File: config.mk
export PLATFORM = ihp-sg13g2
export DESIGN_NAME = imm_gen_pipe_flat
export DESIGN_NICKNAME = d
export VERILOG_FILES = /design/src/rtl/imm_gen_pipe_if.sv /design/src/rtl/imm_gen_pipe.sv /design/src/flat_wrapper.sv
export SDC_FILE = /design/constraint.sdc
export NUM_CORES = 1
export LEC_CHECK = 0
export BUFFER_PORTS_ARGS = -buffer_cell sg13g2_buf_2
export CORE_UTILIZATION = 51
export CTS_CLUSTER_SIZE = 6
export DETAILED_ROUTE_END_ITERATION = 8
export PLACE_DENSITY_LB_ADDON = 0.12
export REMOVE_ABC_BUFFERS = 1
export SLEW_MARGIN = 20
export SYNTH_ARGS = -nofsm -noshare
export SYNTH_HDL_FRONTEND = slang
export SYNTH_SLANG_ARGS = --single-unit
File: constraint.sdc
create_clock -name clk -period 1.1 [get_ports clk]
set_clock_uncertainty 0.05 [all_clocks]
set_input_delay 0.165 -clock clk [delete_from_list [all_inputs] [get_ports clk]]
set_output_delay 0.165 -clock clk [all_outputs]
set_load 0.01 [all_outputs]
File: src/rtl/imm_gen_pipe_if.sv
// rtl/imm_gen_pipe_if.sv - instruction-in / immediate-out handshake bundle for imm_gen_pipe
interface imm_gen_pipe_if #(
    parameter int XLEN  = 32,
    parameter int TAG_W = 5
);
    logic             in_valid;
    logic             in_ready;
    logic [31:0]      in_instr;
    logic [TAG_W-1:0] in_tag;
    logic             out_valid;
    logic             out_ready;
    logic [XLEN-1:0]  out_imm;
    logic [2:0]       out_fmt;
    logic             out_illegal;
    logic [TAG_W-1:0] out_tag;

    // Block side: consumes instructions, produces immediates
    modport slave (
        input  in_valid, in_instr, in_tag, out_ready,
        output in_ready, out_valid, out_imm, out_fmt, out_illegal, out_tag
    );

    // Environment side: feeds fetch data, sinks decode results
    modport master (
        output in_valid, in_instr, in_tag, out_ready,
        input  in_ready, out_valid, out_imm, out_fmt, out_illegal, out_tag
    );
endinterface

File: src/rtl/imm_gen_pipe.sv
// rtl/imm_gen_pipe.sv - pipelined RISC-V immediate generator with backpressure and flush
module imm_gen_pipe #(
    parameter int XLEN       = 32,
    parameter int STAGES     = 1,
    parameter int TAG_W      = 5,
    parameter int ENABLE_CSR = 1
) (
    input  logic          clk,
    input  logic          rst,
    input  logic          flush,
    imm_gen_pipe_if.slave bus
);
    localparam logic [2:0] FMT_NONE = 3'd0;
    localparam logic [2:0] FMT_I    = 3'd1;
    localparam logic [2:0] FMT_S    = 3'd2;
    localparam logic [2:0] FMT_B    = 3'd3;
    localparam logic [2:0] FMT_U    = 3'd4;
    localparam logic [2:0] FMT_J    = 3'd5;
    localparam logic [2:0] FMT_Z    = 3'd6;

    logic [31:0] ins;
    logic [63:0] dec_imm64;
    logic [2:0]  dec_fmt;
    logic        dec_ill;

    assign ins = bus.in_instr;

    // Decode the immediate at 64 bits so one set of fields serves both XLEN settings
    always_comb begin
        dec_imm64 = '0;
        dec_fmt   = FMT_NONE;
        dec_ill   = 1'b0;
        if (ins[1:0] != 2'b11) begin
            dec_ill = 1'b1;
        end else begin
            case (ins[6:0])
                7'b0000011, 7'b1100111, 7'b0010011: begin
                    dec_imm64 = {{52{ins[31]}}, ins[31:20]};
                    dec_fmt   = FMT_I;
                end
                7'b0011011: begin
                    if (XLEN == 64) begin
                        dec_imm64 = {{52{ins[31]}}, ins[31:20]};
                        dec_fmt   = FMT_I;
                    end
                end
                7'b0100011: begin
                    dec_imm64 = {{52{ins[31]}}, ins[31:25], ins[11:7]};
                    dec_fmt   = FMT_S;
                end
                7'b1100011: begin
                    dec_imm64 = {{52{ins[31]}}, ins[7], ins[30:25], ins[11:8], 1'b0};
                    dec_fmt   = FMT_B;
                end
                7'b0110111, 7'b0010111: begin
                    dec_imm64 = {{32{ins[31]}}, ins[31:12], 12'b0};
                    dec_fmt   = FMT_U;
                end
                7'b1101111: begin
                    dec_imm64 = {{44{ins[31]}}, ins[19:12], ins[20], ins[30:21], 1'b0};
                    dec_fmt   = FMT_J;
                end
                7'b1110011: begin
                    if (ENABLE_CSR != 0) begin
                        dec_imm64 = {59'b0, ins[19:15]};
                        dec_fmt   = FMT_Z;
                    end
                end
                default: ;
            endcase
        end
    end

    // Slice k takes its data from src_*[k]; src_*[STAGES] is the output slice
    logic [STAGES-1:0] vld_q;
    logic [STAGES-1:0] vld_d;
    logic [STAGES-1:0] load;
    logic [STAGES:0]   src_vld;
    logic [STAGES:0]   rdy;
    logic [XLEN-1:0]   imm_q [STAGES];
    logic [2:0]        fmt_q [STAGES];
    logic              ill_q [STAGES];
    logic [TAG_W-1:0]  tag_q [STAGES];
    logic [XLEN-1:0]   src_imm [STAGES+1];
    logic [2:0]        src_fmt [STAGES+1];
    logic              src_ill [STAGES+1];
    logic [TAG_W-1:0]  src_tag [STAGES+1];

    assign src_vld[0]     = bus.in_valid;
    assign src_imm[0]     = dec_imm64[XLEN-1:0];
    assign src_fmt[0]     = dec_fmt;
    assign src_ill[0]     = dec_ill;
    assign src_tag[0]     = bus.in_tag;
    assign rdy[STAGES]    = bus.out_ready;

    // A slice is ready when the consumer is ready or any slice from here downstream
    // is empty; the flattened OR avoids a combinational chain through rdy itself
    for (genvar g = 0; g < STAGES; g++) begin : g_stage
        assign src_vld[g+1] = vld_q[g];
        assign src_imm[g+1] = imm_q[g];
        assign src_fmt[g+1] = fmt_q[g];
        assign src_ill[g+1] = ill_q[g];
        assign src_tag[g+1] = tag_q[g];
        assign rdy[g]       = bus.out_ready || !(&vld_q[STAGES-1:g]);
    end

    // Per-slice load and next-valid; flush kills everything including the incoming word
    always_comb begin
        load  = '0;
        vld_d = '0;
        for (int k = 0; k < STAGES; k++) begin
            load[k] = src_vld[k] && rdy[k];
            if (flush) begin
                vld_d[k] = 1'b0;
            end else if (load[k]) begin
                vld_d[k] = 1'b1;
            end else if (rdy[k+1]) begin
                vld_d[k] = 1'b0;
            end else begin
                vld_d[k] = vld_q[k];
            end
        end
    end

    // Slice registers; data only moves on load, so a stalled output holds steady
    always_ff @(posedge clk) begin
        if (rst) begin
            vld_q <= '0;
            for (int k = 0; k < STAGES; k++) begin
                imm_q[k] <= '0;
                fmt_q[k] <= '0;
                ill_q[k] <= 1'b0;
                tag_q[k] <= '0;
            end
        end else begin
            vld_q <= vld_d;
            for (int k = 0; k < STAGES; k++) begin
                if (load[k]) begin
                    imm_q[k] <= src_imm[k];
                    fmt_q[k] <= src_fmt[k];
                    ill_q[k] <= src_ill[k];
                    tag_q[k] <= src_tag[k];
                end
            end
        end
    end

    assign bus.in_ready    = rdy[0];
    assign bus.out_valid   = src_vld[STAGES];
    assign bus.out_imm     = src_imm[STAGES];
    assign bus.out_fmt     = src_fmt[STAGES];
    assign bus.out_illegal = src_ill[STAGES];
    assign bus.out_tag     = src_tag[STAGES];
endmodule

File: src/flat_wrapper.sv
// flat-port wrapper written by rule: the top's interface ports become plain ports
module imm_gen_pipe_flat 
#(
    parameter int XLEN       = 32,
    parameter int STAGES     = 1,
    parameter int TAG_W      = 5,
    parameter int ENABLE_CSR = 1
)
  (clk, rst, flush, bus_in_valid, bus_in_instr, bus_in_tag, bus_out_ready, bus_in_ready, bus_out_valid, bus_out_imm, bus_out_fmt, bus_out_illegal, bus_out_tag);
  imm_gen_pipe_if #(.XLEN(XLEN), .TAG_W(TAG_W)) bus_i ();
  input  logic clk;
  input  logic rst;
  input  logic flush;
  input wire logic [$bits(bus_i.in_valid)-1:0] bus_in_valid;
  input wire logic [$bits(bus_i.in_instr)-1:0] bus_in_instr;
  input wire logic [$bits(bus_i.in_tag)-1:0] bus_in_tag;
  input wire logic [$bits(bus_i.out_ready)-1:0] bus_out_ready;
  output wire logic [$bits(bus_i.in_ready)-1:0] bus_in_ready;
  output wire logic [$bits(bus_i.out_valid)-1:0] bus_out_valid;
  output wire logic [$bits(bus_i.out_imm)-1:0] bus_out_imm;
  output wire logic [$bits(bus_i.out_fmt)-1:0] bus_out_fmt;
  output wire logic [$bits(bus_i.out_illegal)-1:0] bus_out_illegal;
  output wire logic [$bits(bus_i.out_tag)-1:0] bus_out_tag;
  assign bus_i.in_valid = bus_in_valid;
  assign bus_i.in_instr = bus_in_instr;
  assign bus_i.in_tag = bus_in_tag;
  assign bus_i.out_ready = bus_out_ready;
  assign bus_in_ready = bus_i.in_ready;
  assign bus_out_valid = bus_i.out_valid;
  assign bus_out_imm = bus_i.out_imm;
  assign bus_out_fmt = bus_i.out_fmt;
  assign bus_out_illegal = bus_i.out_illegal;
  assign bus_out_tag = bus_i.out_tag;
  imm_gen_pipe #(.XLEN(XLEN), .STAGES(STAGES), .TAG_W(TAG_W), .ENABLE_CSR(ENABLE_CSR)) u_core (.clk(clk), .rst(rst), .flush(flush), .bus(bus_i));
endmodule
Word-level counts from Yosys, hierarchy flattened:

Memory sizes are Yosys's and may differ from the RTL's.
Index checks and enable logic that the tools add are counted.

* input bits: 42
* memories kept: 4
* bits in latches: 0
* bits in registers: 1
* bits in writable memories: 41
* logic and storage cells: 46
* bits in read-only memories: 0
* output and inout port bits: 43

Memory list
* u_core.imm_q: depth 1, width 32, read ports 1, clocked after memory_dff 0, wr ports 1, RTL line imm_gen_pipe.sv:80 `logic [XLEN-1:0] imm_q [STAGES];`
* u_core.tag_q: depth 1, width 5, read ports 1, clocked after memory_dff 0, wr ports 1, RTL line imm_gen_pipe.sv:83 `logic [TAG_W-1:0] tag_q [STAGES];`
* u_core.fmt_q: depth 1, width 3, read ports 1, clocked after memory_dff 0, wr ports 1, RTL line imm_gen_pipe.sv:81 `logic [2:0] fmt_q [STAGES];`
* u_core.ill_q: depth 1, width 1, read ports 1, clocked after memory_dff 0, wr ports 1, RTL line imm_gen_pipe.sv:82 `logic ill_q [STAGES];`

* $add $sub $neg: 0
* bitwise gates (word level): 0
* multiply operators: 0
* equality and inequality tests: 10
* muxes and demuxes: 20
* div/mod/pow operators: 0
* order comparisons: 0
* reduce and logical (&&, ||, !) cells: 11
* shift operators: 0

Operator list (count)
* $pmux 32 s6: 1
* $mux 32: 2
* $reduce_or 32->1: 1
* $eq 7x7->1 const B: 4
* $pmux 3 s6: 1
* $eq 7x5->1 const B: 2
* $eq 7x6->1 const B: 2
* $mux 1: 13
* $eq 7x2->1 const B: 1
* $mux 3: 2
* $reduce_or 3->1: 2
* $mux 5: 1
* $reduce_or 5->1: 1
* $reduce_or 2->1: 2
* $ne 2x2->1 const B: 1
* $reduce_bool 2->1: 1
* $logic_and 1x1->1: 1
* $logic_not 1->1: 1
* $logic_or 1x1->1: 1
* $reduce_or 1->1: 1

Longest topological paths before layout:

Gate-level depths: netlist of the first run.

* depth after elaboration: 8
* mapped depth: 7
* depth with buffers taken out: 5

Least setup slack after synthesis of the first run:

OpenSTA, ideal clock, no wires.

* path kind: reg-to-reg
* from: reg u_core.vld_q (netlist: u_core.bus.out_valid)
* to: mem u_core.imm_q[0][13]
* path slack: 0.081 ns
* setup time: 0.119 ns
* cell stages (with the launch flop): 7
* path buffers: 1
* data arrival time: 0.850 ns
* path through: dfrbpq_1 nor2b_2 inv_1 nand3b_1 buf_1 or4_1 nand3_1

* word-level cells in the longest chain between the ends: 8
* elaborated cells between the ends (all ways): 9
* classes of those cells: mux: 5; reduce/logical: 4

Ends and longest elaborated chain
* start, declared: RTL line imm_gen_pipe.sv:75 `logic [STAGES-1:0] vld_q;`
* start signal, assigned: RTL line imm_gen_pipe.sv:136 `vld_q <= vld_d;`
* $logic_not 1->1 *: RTL line imm_gen_pipe.sv:104 `assign rdy[g] = bus.out_ready || !(&vld_q[STAGES-1:g]);`
* $logic_or 1x1->1 *: RTL line imm_gen_pipe.sv:104
* named net bus_in_ready: RTL line flat_wrapper.sv:18 `output wire logic [$bits(bus_i.in_ready)-1:0] bus_in_ready;`
* $logic_and 1x1->1 *: RTL line imm_gen_pipe.sv:112 `load[k] = src_vld[k] && rdy[k];`
* $mux 1 *: RTL line imm_gen_pipe.sv:138 `if (load[k]) begin`
* $mux 1 *: RTL line imm_gen_pipe.sv:127 `if (rst) begin`
* $mux 1 (implied by the code) *: RTL line imm_gen_pipe.sv:139 `imm_q[k] <= src_imm[k];`
* $reduce_or 32->1 (no source line)
* $mux 32 (no source line) / $mux 1 (equally long branches)
* end, declared: RTL line imm_gen_pipe.sv:80

Mark *: on every way through the listed nets, which the timed path passes. The rest lies on a longest branch.

Worst setup path after layout of the first run:

* from: reg u_core.vld_q (netlist: u_core.bus.out_valid)
* to: mem u_core.imm_q[0][19]

* word-level cells in the longest chain between the ends: 8
* elaborated cells between the ends (all ways): 9
* classes of those cells: mux: 5; reduce/logical: 4

Ends and longest elaborated chain (RTL line)
* $logic_not 1->1 *: imm_gen_pipe.sv:104
* $logic_or 1x1->1 *: imm_gen_pipe.sv:104
* $logic_and 1x1->1 *: imm_gen_pipe.sv:112
* $mux 1 *: imm_gen_pipe.sv:138
* $mux 1 *: imm_gen_pipe.sv:127
* $mux 1 (implied by the code) *: imm_gen_pipe.sv:139
* $reduce_or 32->1 (no source line)
* $mux 32 (no source line) / $mux 1 (equally long branches)

Every way passes the cells marked *; elsewhere a longest branch is shown, timed or not.

==> reports/results.md, run 1 <==
- 62.0 ps — worst hold margin
- 0 — number of nets with antenna violations after detailed routing
- u_core.bus.out_valid — source of the critical timing path
- u_core.bus.out_valid — Reg2Reg Launch Point
- 2314 — via count of the first global-routing pass
- 92.6% — worst slew slack as a fraction of its limit
- 42 x dfrbpq_1, 37 x nand2_1, 36 x nand3_1 — most frequent cells after synthesis
- flop — Worst Setup End Kind
- 52.4% — initial core utilization
- 12.6% — complex-gate fraction of the synthesized area
- 50.9% — area share of the leading cell type in the synthesized netlist
- 2253 — via count
- 50.9% — sequential fraction of the synthesis area
- 14600 µm — wire length of the first global-routing pass
- 31 — number of different library cells in the post-synthesis netlist
- 405 — cell count after placement
- 461 — Nets
- 3 — H-tree depth
- 9 — number of buffers added by the clock tree synthesis step
- 27.5% — area fraction in and, or, nand and nor cells after synthesis
- 118 — number of DRC markers in iteration 0
- 15.7 µm² — average footprint of a synthesized cell
- 1040 ps — clock period minus final worst setup slack
- dfrbpq_1 — most frequent cell after synthesis
- bus_in_tag[0] — hold path startpoint
- 3050 µW — post-layout total power
- 5580 µm² — post-route standard cell area excluding fillers
- in -> reg — Worst Hold Class
- reg -> reg — critical setup path kind
- 1100 ps — worst path arrival time
- 186 ps — Worst-Margin Slew
- 547 nW/µm² — pwr/cell area
- dfrbpq_1 — top_reg_cell synth
- 200 ps — largest incremental delay on the critical path
- 8.50% — GRT Overall Usage
- 0 — initial antenna violation count
- 0.167 µW — static power due to leakage
- 5050 µV — largest vdd supply drop
- 84 — number of input and output port buffers inserted
- 220 ps — Worst-Skew Late Latency
- 72.3% — Layout Utilization
- nor2b_2 > inv_2 > nand3b_1 > buf_4 > or4_1 > nand3_1 — chain of cells forming the critical path
- 1160 ps — required time at the worst-slack endpoint
- 423 — final instance count without filler cells
- 124 µm — die span in y
- buf_4 — clock root buffer
- 965 MHz — top achievable clock speed
- 5350 µm² — placed instance area
- 85 — number of top-level design ports
- 37.9% — area growth from synthesis to layout
- 0 — Hold Violations, Final
- 0 — final count of pins violating max slew
- 0 — n_taps
- 15400 µm² — die footprint
- 8 — top fanout value on the critical path
- dfrbpq_1 51%, nand3_1 8.1%, o21ai_1 7.6%, nand2_1 6.6%, a22oi_1 3.5% — leading post-synthesis cells by cell area
- 0 — overflow left after global routing
- 7730 µm — post-detail-place hpwl
- 50 ps — register clock-pin slew on the reported worst setup and hold paths
- 4050 µm² — Syn Std Cell Area
- 0 — post-detailed-route DRC marker count
- flop — Setup crit start kind
- 258 — synthesized netlist cell count
- dfrbpq_2 — slowest stage cell on the critical path
- 2060 µm² — sequential standard cell area
- 124 µm — die outline width
- built — TritonCTS clock tree
- 94.2% — Tcrit/Tclk final
- 42 — clk sinks
- completed — result of the run
- 7720 µm² — core region area
- 0.897% — multiplexer share of the synthesized area
- 9640 µm — DRT Wirelength
- 1 — yosys warns
- 42 — flops & latches, synth
- 28.8% — share of cells above drive strength 1
- 1670 µm² — total area of multi-input combinational cells
- 23 — row cnt
- 0 — max-fanout violation count
- 0.493 — final weighted congestion of routability-driven global placement
- dfrbpq_1 — library cell with the largest summed area after synthesis
- 9 — largest net degree at the start of global routing
- 0 — max-cap check violation count
- 2 — maximum number of buffers from clock root to sink
- 0 — Antenna Cells
- 5.33 — number of vias per cell
- 0 — total of endpoints with negative setup slack in the final report
- 22.8 µm — routed length per placed instance
- 0% — xor and xnor area share after synthesis
- 4 — Pre-Repair DR Iteration Count
- simple AND/OR/NAND/NOR gates — main combinational cell family by area after synthesis
- 375 — Filler Cell Count
## cells in the final DEF (no fill, tap or decap), drive strengths merged, types with 3 or more instances in the layout
master and instances:
a21oi 3, a22oi 13, and2 5, buf 136
dfrbpq 42, inv 30, nand2 38, nand2b 4
nand3 36, nand3b 3, nor2 3, nor2b 4
nor3 8, nor4 5, o21ai 34, or4 9
tiehi 42
## kinds of logic (layout without fill, tap and decap cells)
| kind of cell | after synthesis | count (layout) |
|---|---|---|
| AO/OA/AOI/OAI | 52 | 52 |
| flip-flops | 42 | 42 |
| buffers and inverters | 43 | 167 |
| AND/OR/NAND/NOR | 118 | 118 |
| other | 1 | 42 |
| multiplexers | 2 | 2 |
## layout make-up
class                   count  share of cell area [%]
flip-flops and latches     42                    36.9
multi-input cells         172                    29.9
repair buffers            128                    22.4
tie cells                  42                    5.46
inverters                  24                    2.37
clock buffers               9                    2.34
clock inverters             6                   0.585
## critical path, delay by kind of cell, from the launching register on
kind	cells	cell delay [ps]
simple gates	4	490
flops	1	200
buf+inv	2	190
## stage by stage
stage | TNS [ps] | setup slack (ps)
final | 0 | 63.5
after global routing | -0.683 | -0.683
after CTS | 0 | 1.63
after detailed placement | 0 | 0.200
after global placement | -0.349 | -0.349
after floorplan | -5510 | -154
## repair_timing
| item | in CTS | in global routing |
|---|---|---|
| hold buffers | 1 | 0 |
| setup endpoints to repair | 0 | 38 |
| hold endpoints to repair | 1 | 0 |
| setup buffers | 0 | 2 |
| resized for setup | 0 | 9 |
## path summary, 6_finish.rpt
kind | end | cells past startpoint | slack (ps)
hold reg to reg | u_core.imm_q[0][3] | 2 | 240
hold / removal | u_core.tag_q[0][0] | 3 | 60
setup reg to reg | u_core.imm_q[0][19] | 6 | 60
setup / recovery | u_core.imm_q[0][19] | 6 | 60
## layer usage
metal	track usage, %	vias to the layer above	routed length, µm	part of all wire (%)
Metal3	13.0	45	4030	42
Metal1	-	1216	-	-
Metal5	0	-	0	0
Metal2	22.1	992	5280	55
Metal4	0	0	323	3.4
## sequential cells by signal (all words and copies together) (netlist names)
register              count
u_core.imm_q             32
u_core.tag_q              5
u_core.fmt_q              3
u_core.ill_q              1
u_core.bus.out_valid      1
## power by group
group	internal, µW	total (µW)	switching (µW)
sequential	2080	2090	6.48
combinational	123	273	150
clock	317	690	373
Note: power is estimated with default switching activity, not from simulation.
==> run 2, diff against run 1 <==
- ABC_AREA: not set -> 1
- BUFFER_PORTS_ARGS: -buffer_cell sg13g2_buf_2 -> not set
- CORE_UTILIZATION: 51 -> 62
- DONT_BUFFER_PORTS: not set -> 1
==> run 2 against run 1 <==
Routed wire length is 13% lower. Maximum frequency is 5.2% lower. First-iteration DRC count is 56% higher. Global-route usage is 0.25 points higher. Largest cell class unchanged.
==> reports/results.md, run 2 <==
- completed — result of the run, unchanged
- 4 — Pre-Repair DR Iteration Count, unchanged
- 6400 µm² — core region area, was 7720 µm²
- 99.4% — Tcrit/Tclk final, was 94.2%
- 90.7% — worst slew slack as a fraction of its limit, was 92.6%
- nand2_1 — most common cell after layout, fill and taps aside, was buf_2
- 9 — number of buffers added by the clock tree synthesis step, unchanged
- 1970 — via count, was 2253
- 50 ps — register clock-pin slew on the reported worst setup and hold paths, about the same
- 437 µW — power dissipated by switching net loads, was 529 µW
- 32 — flip-flop count of the largest register, all copies and words added, unchanged
- 0 — n_taps, unchanged
- in -> reg — Worst Hold Class, unchanged
- 351 — cell count after placement, was 405
- dfrbpq_1 — top_reg_cell synth, unchanged
- 0.545 — final weighted congestion of routability-driven global placement, was 0.493
- 3 — Hold Path Cell Cnt, unchanged
- 0 — overflow left after global routing, unchanged
- 381 — final instance count without filler cells, was 423
- 0 — number of nets with antenna violations after detailed routing, unchanged
- 6.87 ps — worst setup slack after layout, was 63.5 ps
- 6680 µm — post-detail-place hpwl, was 7730 µm
- 2440 µW — cell-internal power, was 2520 µW
- 419 — Nets, was 461
- 7170 µV — largest vdd supply drop, was 5050 µV
- 5 — top fanout value on the critical path, was 8
- -233 ps — pre-CTS setup slack, was 0.200 ps
- 0 — initial antenna violation count, unchanged
- 588 nW/µm² — pwr/cell area, was 547 nW/µm²
- 50.6% — sequential fraction of the synthesis area, was 50.9%
- 116 µm — die span in y, was 124 µm
- built — TritonCTS clock tree, unchanged
- 106 x nand2_1, 43 x inv_1, 42 x dfrbpq_1, 42 x tiehi, 30 x o21ai_1 — most frequent cells in the layout, was 90 x buf_2, 42 x tiehi, 41 x dfrbpq_1, 37 x nand2_1, 36 x nand3_1
- 42 — clk sinks, unchanged
- 13500 µm² — die footprint, was 15400 µm²
- 63.5% — initial core utilization, was 52.4%
- 9 — largest net degree at the start of global routing, unchanged
- 21 — row cnt, was 23
- 0 — number of input and output port buffers inserted, was 84
- 13000 µm — wire length of the first global-routing pass, was 14600 µm
- bus_in_instr[25] — hold path startpoint, was bus_in_tag[0]
- 14.0 µm² — average footprint of a synthesized cell, was 15.7 µm²
- 116 µm — die outline width, was 124 µm
- 0 — max-fanout violation count, unchanged
- 2 — maximum number of buffers from clock root to sink, unchanged
- 1130 ps — worst path arrival time, was 1100 ps
- 2015 — via count of the first global-routing pass, was 2314
- 0.117 µW — static power due to leakage, was 0.167 µW
- 0 — post-detailed-route DRC marker count, unchanged
- 0 — Antenna Cells, unchanged
- buf_4 — clock root buffer, unchanged
- u_core.imm_q[0][5] — hold endpoint, was u_core.tag_q[0][0]
- 4070 µm² — Syn Std Cell Area, was 4050 µm²
- 23.2% — clock share of power, was 22.6%
- nand2_1 — most frequent cell after synthesis, was dfrbpq_1
- 14.7% — share of cells above drive strength 1, was 28.8%
- u_core.imm_q[0][18] — worst flop-to-flop path endpoint, was u_core.imm_q[0][19]
- 8.75% — GRT Overall Usage, was 8.50%
- flop — Setup crit start kind, unchanged
- 50.6% — area share of the leading cell type in the synthesized netlist, was 50.9%
- 1140 ps — required time at the worst-slack endpoint, was 1160 ps
- dfrbpq_1 — library cell with the largest summed area after synthesis, unchanged
- 20.4% — area growth from synthesis to layout, was 37.9%
- 0 — max-cap check violation count, unchanged
- 233 ps — Worst-Margin Slew, was 186 ps
- 61.9 ps — worst hold margin, was 62.0 ps
- u_core.imm_q: 32 flops, u_core.tag_q: 5 flops, u_core.fmt_q: 3 flops — registers with the highest flip-flop counts, unchanged
- 0 — final count of pins violating max slew, unchanged
- u_core.imm_q — Top reg by flops, unchanged
- 72.4% — sequential share of power, was 68.5%
- 5.17 — number of vias per cell, was 5.33
- 15.2% — fraction of power spent switching nets, was 17.3%
- 3 — H-tree depth, unchanged
- flop — Worst Setup End Kind, unchanged
- 1090 ps — clock period minus final worst setup slack, was 1040 ps
- 85 — number of top-level design ports, unchanged
- 0 — total of endpoints with negative setup slack in the final report, unchanged
- 108 x nand2_1, 42 x dfrbpq_1, 38 x inv_1 — most frequent cells after synthesis, was 42 x dfrbpq_1, 37 x nand2_1, 36 x nand3_1
- 10 — path depth of the worst reg2reg path, was 6
- 290 — synthesized netlist cell count, was 258
- 22.0 µm — routed length per placed instance, was 22.8 µm
- 2880 µW — post-layout total power, was 3050 µW
- 220 ps — Worst-Skew Late Latency, about the same
- yes — RSZ-0062 raised after global routing
- 0 — Hold Violations, Final, unchanged
- 1 — yosys warns, unchanged
- 8400 µm — DRT Wirelength, was 9640 µm
- dfrbpq_1 51%, nand2_1 19%, o21ai_1 6.7%, nand2_2 6.4%, inv_1 5.1% — leading post-synthesis cells by cell area, was dfrbpq_1 51%, nand3_1 8.1%, o21ai_1 7.6%, nand2_1 6.6%, a22oi_1 3.5%
- 42 — flops & latches, synth, unchanged
- 21 — number of different library cells in the post-synthesis netlist, was 31
- 4.4% — relative contribution of combinational cells to total power, was 8.9%
- 184 — number of DRC markers in iteration 0, was 118
- u_core.bus.out_valid — Reg2Reg Launch Point, unchanged
- 7 ps — Register-to-Register Setup Slack, was 60 ps
- reg -> reg — critical setup path kind, unchanged
- 915 MHz — top achievable clock speed, was 965 MHz
[run 2: repair_timing]
action / in CTS / in global routing
endpoints found under the hold margin: 5 / 1
setup buffers: 6 / 3
hold buffers: 6 / 1
gates resized for setup: 5 / 7
pin swaps: 2 / 4
setup endpoints to repair: 10 / 34
[run 2: area by class of cell]
cell class | count | area [µm²]
clock buffers | 9 | 131
clock inverters | 6 | 32.7
fillers | 312 | 1500
inverters | 40 | 230
multi-input cells | 198 | 1670
flip-flops and latches | 42 | 2060
tie cells | 42 | 305
repair buffers | 44 | 475
[run 2: how the worst max path moves through the flow]
stage,start,to,slack (ps)
final,u_core.bus.out_valid,u_core.imm_q[0][18],7
after global routing,u_core.bus.out_valid,u_core.fmt_q[0][1],-60
after CTS,u_core.bus.out_valid,u_core.fmt_q[0][0],5
after detailed placement,bus_in_instr[3],u_core.imm_q[0][0],-230
after global placement,bus_in_instr[1],u_core.imm_q[0][13],4
after floorplan,u_core.bus.out_valid,u_core.ill_q[0],-310
[run 2: metrics by stage]
step / setup TNS, ps / util [%] / instance area (µm²)
after floorplan: -6130 / - / 4250
after detailed placement: -1980 / 70.4 / 4510
final: 0 / 76.5 / 4900
after global placement: 0 / 70.3 / 4500
after global routing: -854 / 76.5 / 4900
after CTS: 0 / 75.7 / 4840
[run 2: routing by layer]
layer	wire length [µm]	vias to the layer above	part of all wire (%)	track usage [%]
Metal1	-	1058	-	-
Metal2	4490	858	53	22.9
Metal3	3580	50	43	13.3
Metal4	287	4	3.4	0
Metal5	45	-	0.54	0
[run 2: power groups by stage]
stage | clock network (µW) | registers (µW) | logic, µW
floorplan | 0 | 2110 | 71.1
global placement | 0 | 2110 | 99.2
detailed placement | 0 | 2110 | 102
CTS | 683 | 2090 | 118
global route | 737 | 2090 | 145
finish | 667 | 2090 | 128
[run 2: cells by family (layout without fill, tap and decap cells)]
family,Yosys count,count (layout),share of synthesized area [%]
buffers and inverters,49,99,8.52
DFF,42,42,50.6
AOI/OAI and AO/OA,36,36,8.25
other,1,42,0.178
and+or+nand+nor,162,162,32.5
[run 2: worst max-delay path, cell delays in order (launching register included)]
cell	delay (ps)
dfrbpq_1	190
nand2_2	30
nand3_1	90
buf_1	90
nor2_2	80
nand2_2	70
nand2_2	80
buf_8	90
buf_2	80
nand2_2	40
o21ai_1	40
==> run 3, diff against run 2 <==
- CORE_UTILIZATION: 62 -> 40
==> run 3 against run 2 <==
Total power is 0.62% higher. Count of clock-buffer cells in the layout stayed put. Non-clock buffer count is 2 lower. Sequential power hardly changed. Routed wire length is 0.67% lower. Worst hold slack worse by 17 ps. Utilization is 26 points lower. Largest cell class unchanged. Die area is 37% higher. Clock power is 3% higher. First-iteration DRC count is 52% lower. Worst setup slack better by 65 ps.
==> reports/results.md, run 3 (synthesis gave the netlist of run 2 again) <==
- completed — result of the run, unchanged
- 0 — n_taps, unchanged
- 5280 µV — largest vdd supply drop, was 7170 µV
- 417 — Nets, was 419
- nand2_2 — cell seen most often among critical-path stages, unchanged
- 32 — flip-flop count of the largest register, all copies and words added, unchanged
- 4.4% — relative contribution of combinational cells to total power, about the same
- 2060 µm² — sequential standard cell area, about the same
- 0 — number of nets with antenna violations after detailed routing, unchanged
- 0 ps — aggregate negative setup slack, unchanged
- 973 MHz — top achievable clock speed, was 915 MHz
- 0 — post-detailed-route DRC marker count, unchanged
- 1160 ps — required time at the worst-slack endpoint, was 1140 ps
- 613 — Filler Cell Count, was 312
- 0.552 — final weighted congestion of routability-driven global placement, was 0.545
- 0 — overflow left after global routing, unchanged
- 190 ps — largest incremental delay on the critical path, about the same
- 42 — clk sinks, unchanged
- 93.5% — Tcrit/Tclk final, was 99.4%
- 0 — final count of pins violating max slew, unchanged
- 15.6% — share of cells above drive strength 1, was 14.7%
- 269 ps — Worst-Margin Slew, was 233 ps
- yes — RSZ-0062 raised after global routing, unchanged
- 26 — row cnt, was 21
- 4.97 — number of vias per cell, was 5.17
- flop — Worst Setup End Kind, unchanged
- reg -> reg — critical setup path kind, unchanged
- 6.48% — GRT Overall Usage, was 8.75%
- 85 — number of top-level design ports, unchanged
- 41.3% — initial core utilization, was 63.5%
- in -> reg — Worst Hold Class, unchanged
- 136 µm — die span in y, was 116 µm
- 23.6% — clock share of power, was 23.2%
- 89.3% — worst slew slack as a fraction of its limit, was 90.7%
- 15.6% — fraction of power spent switching nets, was 15.2%
- 106 x nand2_1, 44 x inv_1, 42 x tiehi, 41 x dfrbpq_1, 30 x o21ai_1 — most frequent cells in the layout, was 106 x nand2_1, 43 x inv_1, 42 x dfrbpq_1, 42 x tiehi, 30 x o21ai_1
- 22.3% — area growth from synthesis to layout, was 20.4%
- 8 — top fanout value on the critical path, was 5
- 1030 ps — clock period minus final worst setup slack, was 1090 ps
- 4 — Pre-Repair DR Iteration Count, unchanged
- 1090 ps — worst path arrival time, was 1130 ps
- 0 — number of input and output port buffers inserted, unchanged
- 0 — Antenna Cells, unchanged
- 9860 µm² — core region area, was 6400 µm²
- 6830 µm — post-detail-place hpwl, was 6680 µm
- 220 ps — Worst-Skew Late Latency, about the same
- 0.323 µW — static power due to leakage, was 0.117 µW
- 3 — H-tree depth, unchanged
- 1670 µm² — total area of multi-input combinational cells, unchanged
- 40 ps — register clock-pin slew on the reported worst setup and hold paths, was 50 ps
- 18500 µm² — die footprint, was 13500 µm²
- 22.0 µm — routed length per placed instance, about the same
- 50.4% — Layout Utilization, was 76.5%
- 583 nW/µm² — pwr/cell area, was 588 nW/µm²
- 354 — cell count after placement, was 351
- flop — Setup crit start kind, unchanged
- 13000 µm — wire length of the first global-routing pass, about the same
- 2 — maximum number of buffers from clock root to sink, unchanged
- 0 — total of endpoints with negative setup slack in the final report, unchanged
- 453 µW — power dissipated by switching net loads, was 437 µW
- nand2_1 — most common cell after layout, fill and taps aside, unchanged
- 379 — final instance count without filler cells, was 381
- built — TritonCTS clock tree, unchanged
- simple AND/OR/NAND/NOR gates — cell type group with the largest total delay on the critical path, unchanged
- -56.2 ps — pre-CTS setup slack, was -233 ps
- buf_4 — clock root buffer, unchanged
- 88 — number of DRC markers in iteration 0, was 184
- dfrbpq_2 — slowest stage cell on the critical path, was dfrbpq_1
- 72.0% — sequential share of power, was 72.4%
- 8340 µm — DRT Wirelength, was 8400 µm
- 9 — number of buffers added by the clock tree synthesis step, unchanged
- 2450 µW — cell-internal power, was 2440 µW
- 2900 µW — post-layout total power, was 2880 µW
- nand2_2 > nand3_1 > nor2_2 > nand2_2 > nand2_2 > buf_8 > buf_2 > nand2_1 > nand2_1 — chain of cells forming the critical path, was nand2_2 > nand3_1 > buf_1 > nor2_2 > nand2_2 > nand2_2 > buf_8 > buf_2 > nand2_2 > o21ai_1
- u_core.imm_q: 32 flops, u_core.tag_q: 5 flops, u_core.fmt_q: 3 flops — registers with the highest flip-flop counts, unchanged
- 0 — max-cap check violation count, unchanged
- 0 — max-fanout violation count, unchanged
- 0 — initial antenna violation count, unchanged
- 2 — number of buffers and inverters on the critical path, was 3
- u_core.imm_q — Top reg by flops, unchanged
- 71.8 ps — worst setup slack after layout, was 6.87 ps
- 2123 — via count of the first global-routing pass, was 2015
- 1882 — via count, was 1970
- 136 µm — die outline width, was 116 µm
- 9 — largest net degree at the start of global routing, unchanged
- 0 — Hold Violations, Final, unchanged
## run 3: cell types whose count changed in the layout (fill, tap and decap cells not counted)
cell	before	now
buf_8	1	6
buf_2	9	5
buf_4	12	14
inv_2	1	0
dfrbpq_1	42	41
buf_1	23	18
inv_1	43	44
dfrbpq_2	0	1
## run 3: area by class of cell
type	instances	share of cell area (%)
Inverter	40	4.60
Multi-Input combinational cell	198	33.5
Timing Repair Buffer	42	11.1
Clock buffer	9	2.63
Clock inverter	6	0.657
Tie cell	42	6.13
Sequential cell	42	41.4
## run 3: power groups by stage
stage / logic [µW] / registers (µW) / clock network, µW
after detailed placement: 109 / 2110 / 0
after global placement: 108 / 2110 / 0
final: 127 / 2090 / 685
after floorplan: 71.1 / 2110 / 0
after global routing: 146 / 2080 / 776
after CTS: 124 / 2090 / 712
## run 3: worst paths after layout
path	startpoint	slack, ps	cells past startpoint	to
setup / recovery	u_core.bus.out_valid	70	9	u_core.imm_q[0][26]
hold / removal	bus_in_instr[30]	40	3	u_core.imm_q[0][10]
setup reg to reg	u_core.bus.out_valid	70	9	u_core.imm_q[0][26]
hold reg to reg	u_core.imm_q[0][27]	280	2	u_core.imm_q[0][27]
## run 3: metrics by stage
stage | cell area (µm²) | hold WS [ps]
3_3_place_gp | 4630 | 177
2_1_floorplan | 4250 | 173
3_5_place_dp | 4630 | 180
6_report | 4970 | 44.9
4_1_cts | 4910 | 34.8
5_1_grt | 4970 | 27.4
## run 3: timing repair
| item | in CTS | in global routing |
|---|---|---|
| hold buffers | 7 | 0 |
| setup buffers | 0 | 3 |
| endpoints found under the setup margin | 0 | 33 |
| gates resized for setup | 0 | 7 |
| hold endpoints to repair | 6 | 0 |
## run 3: worst reg2reg max path, delay by kind of cell (launching register included)
family        cells  stage delay [ps]
flops             1              190
simple gates      7              490
buf+inv           2              180
## run 3: per-layer routing
metal,GRT usage [%],wire length (µm),up-vias
Metal5,0,0,-
Metal4,0,124,0
Metal3,10.6,3700,15
Metal2,15.9,4510,814
Metal1,-,-,1053
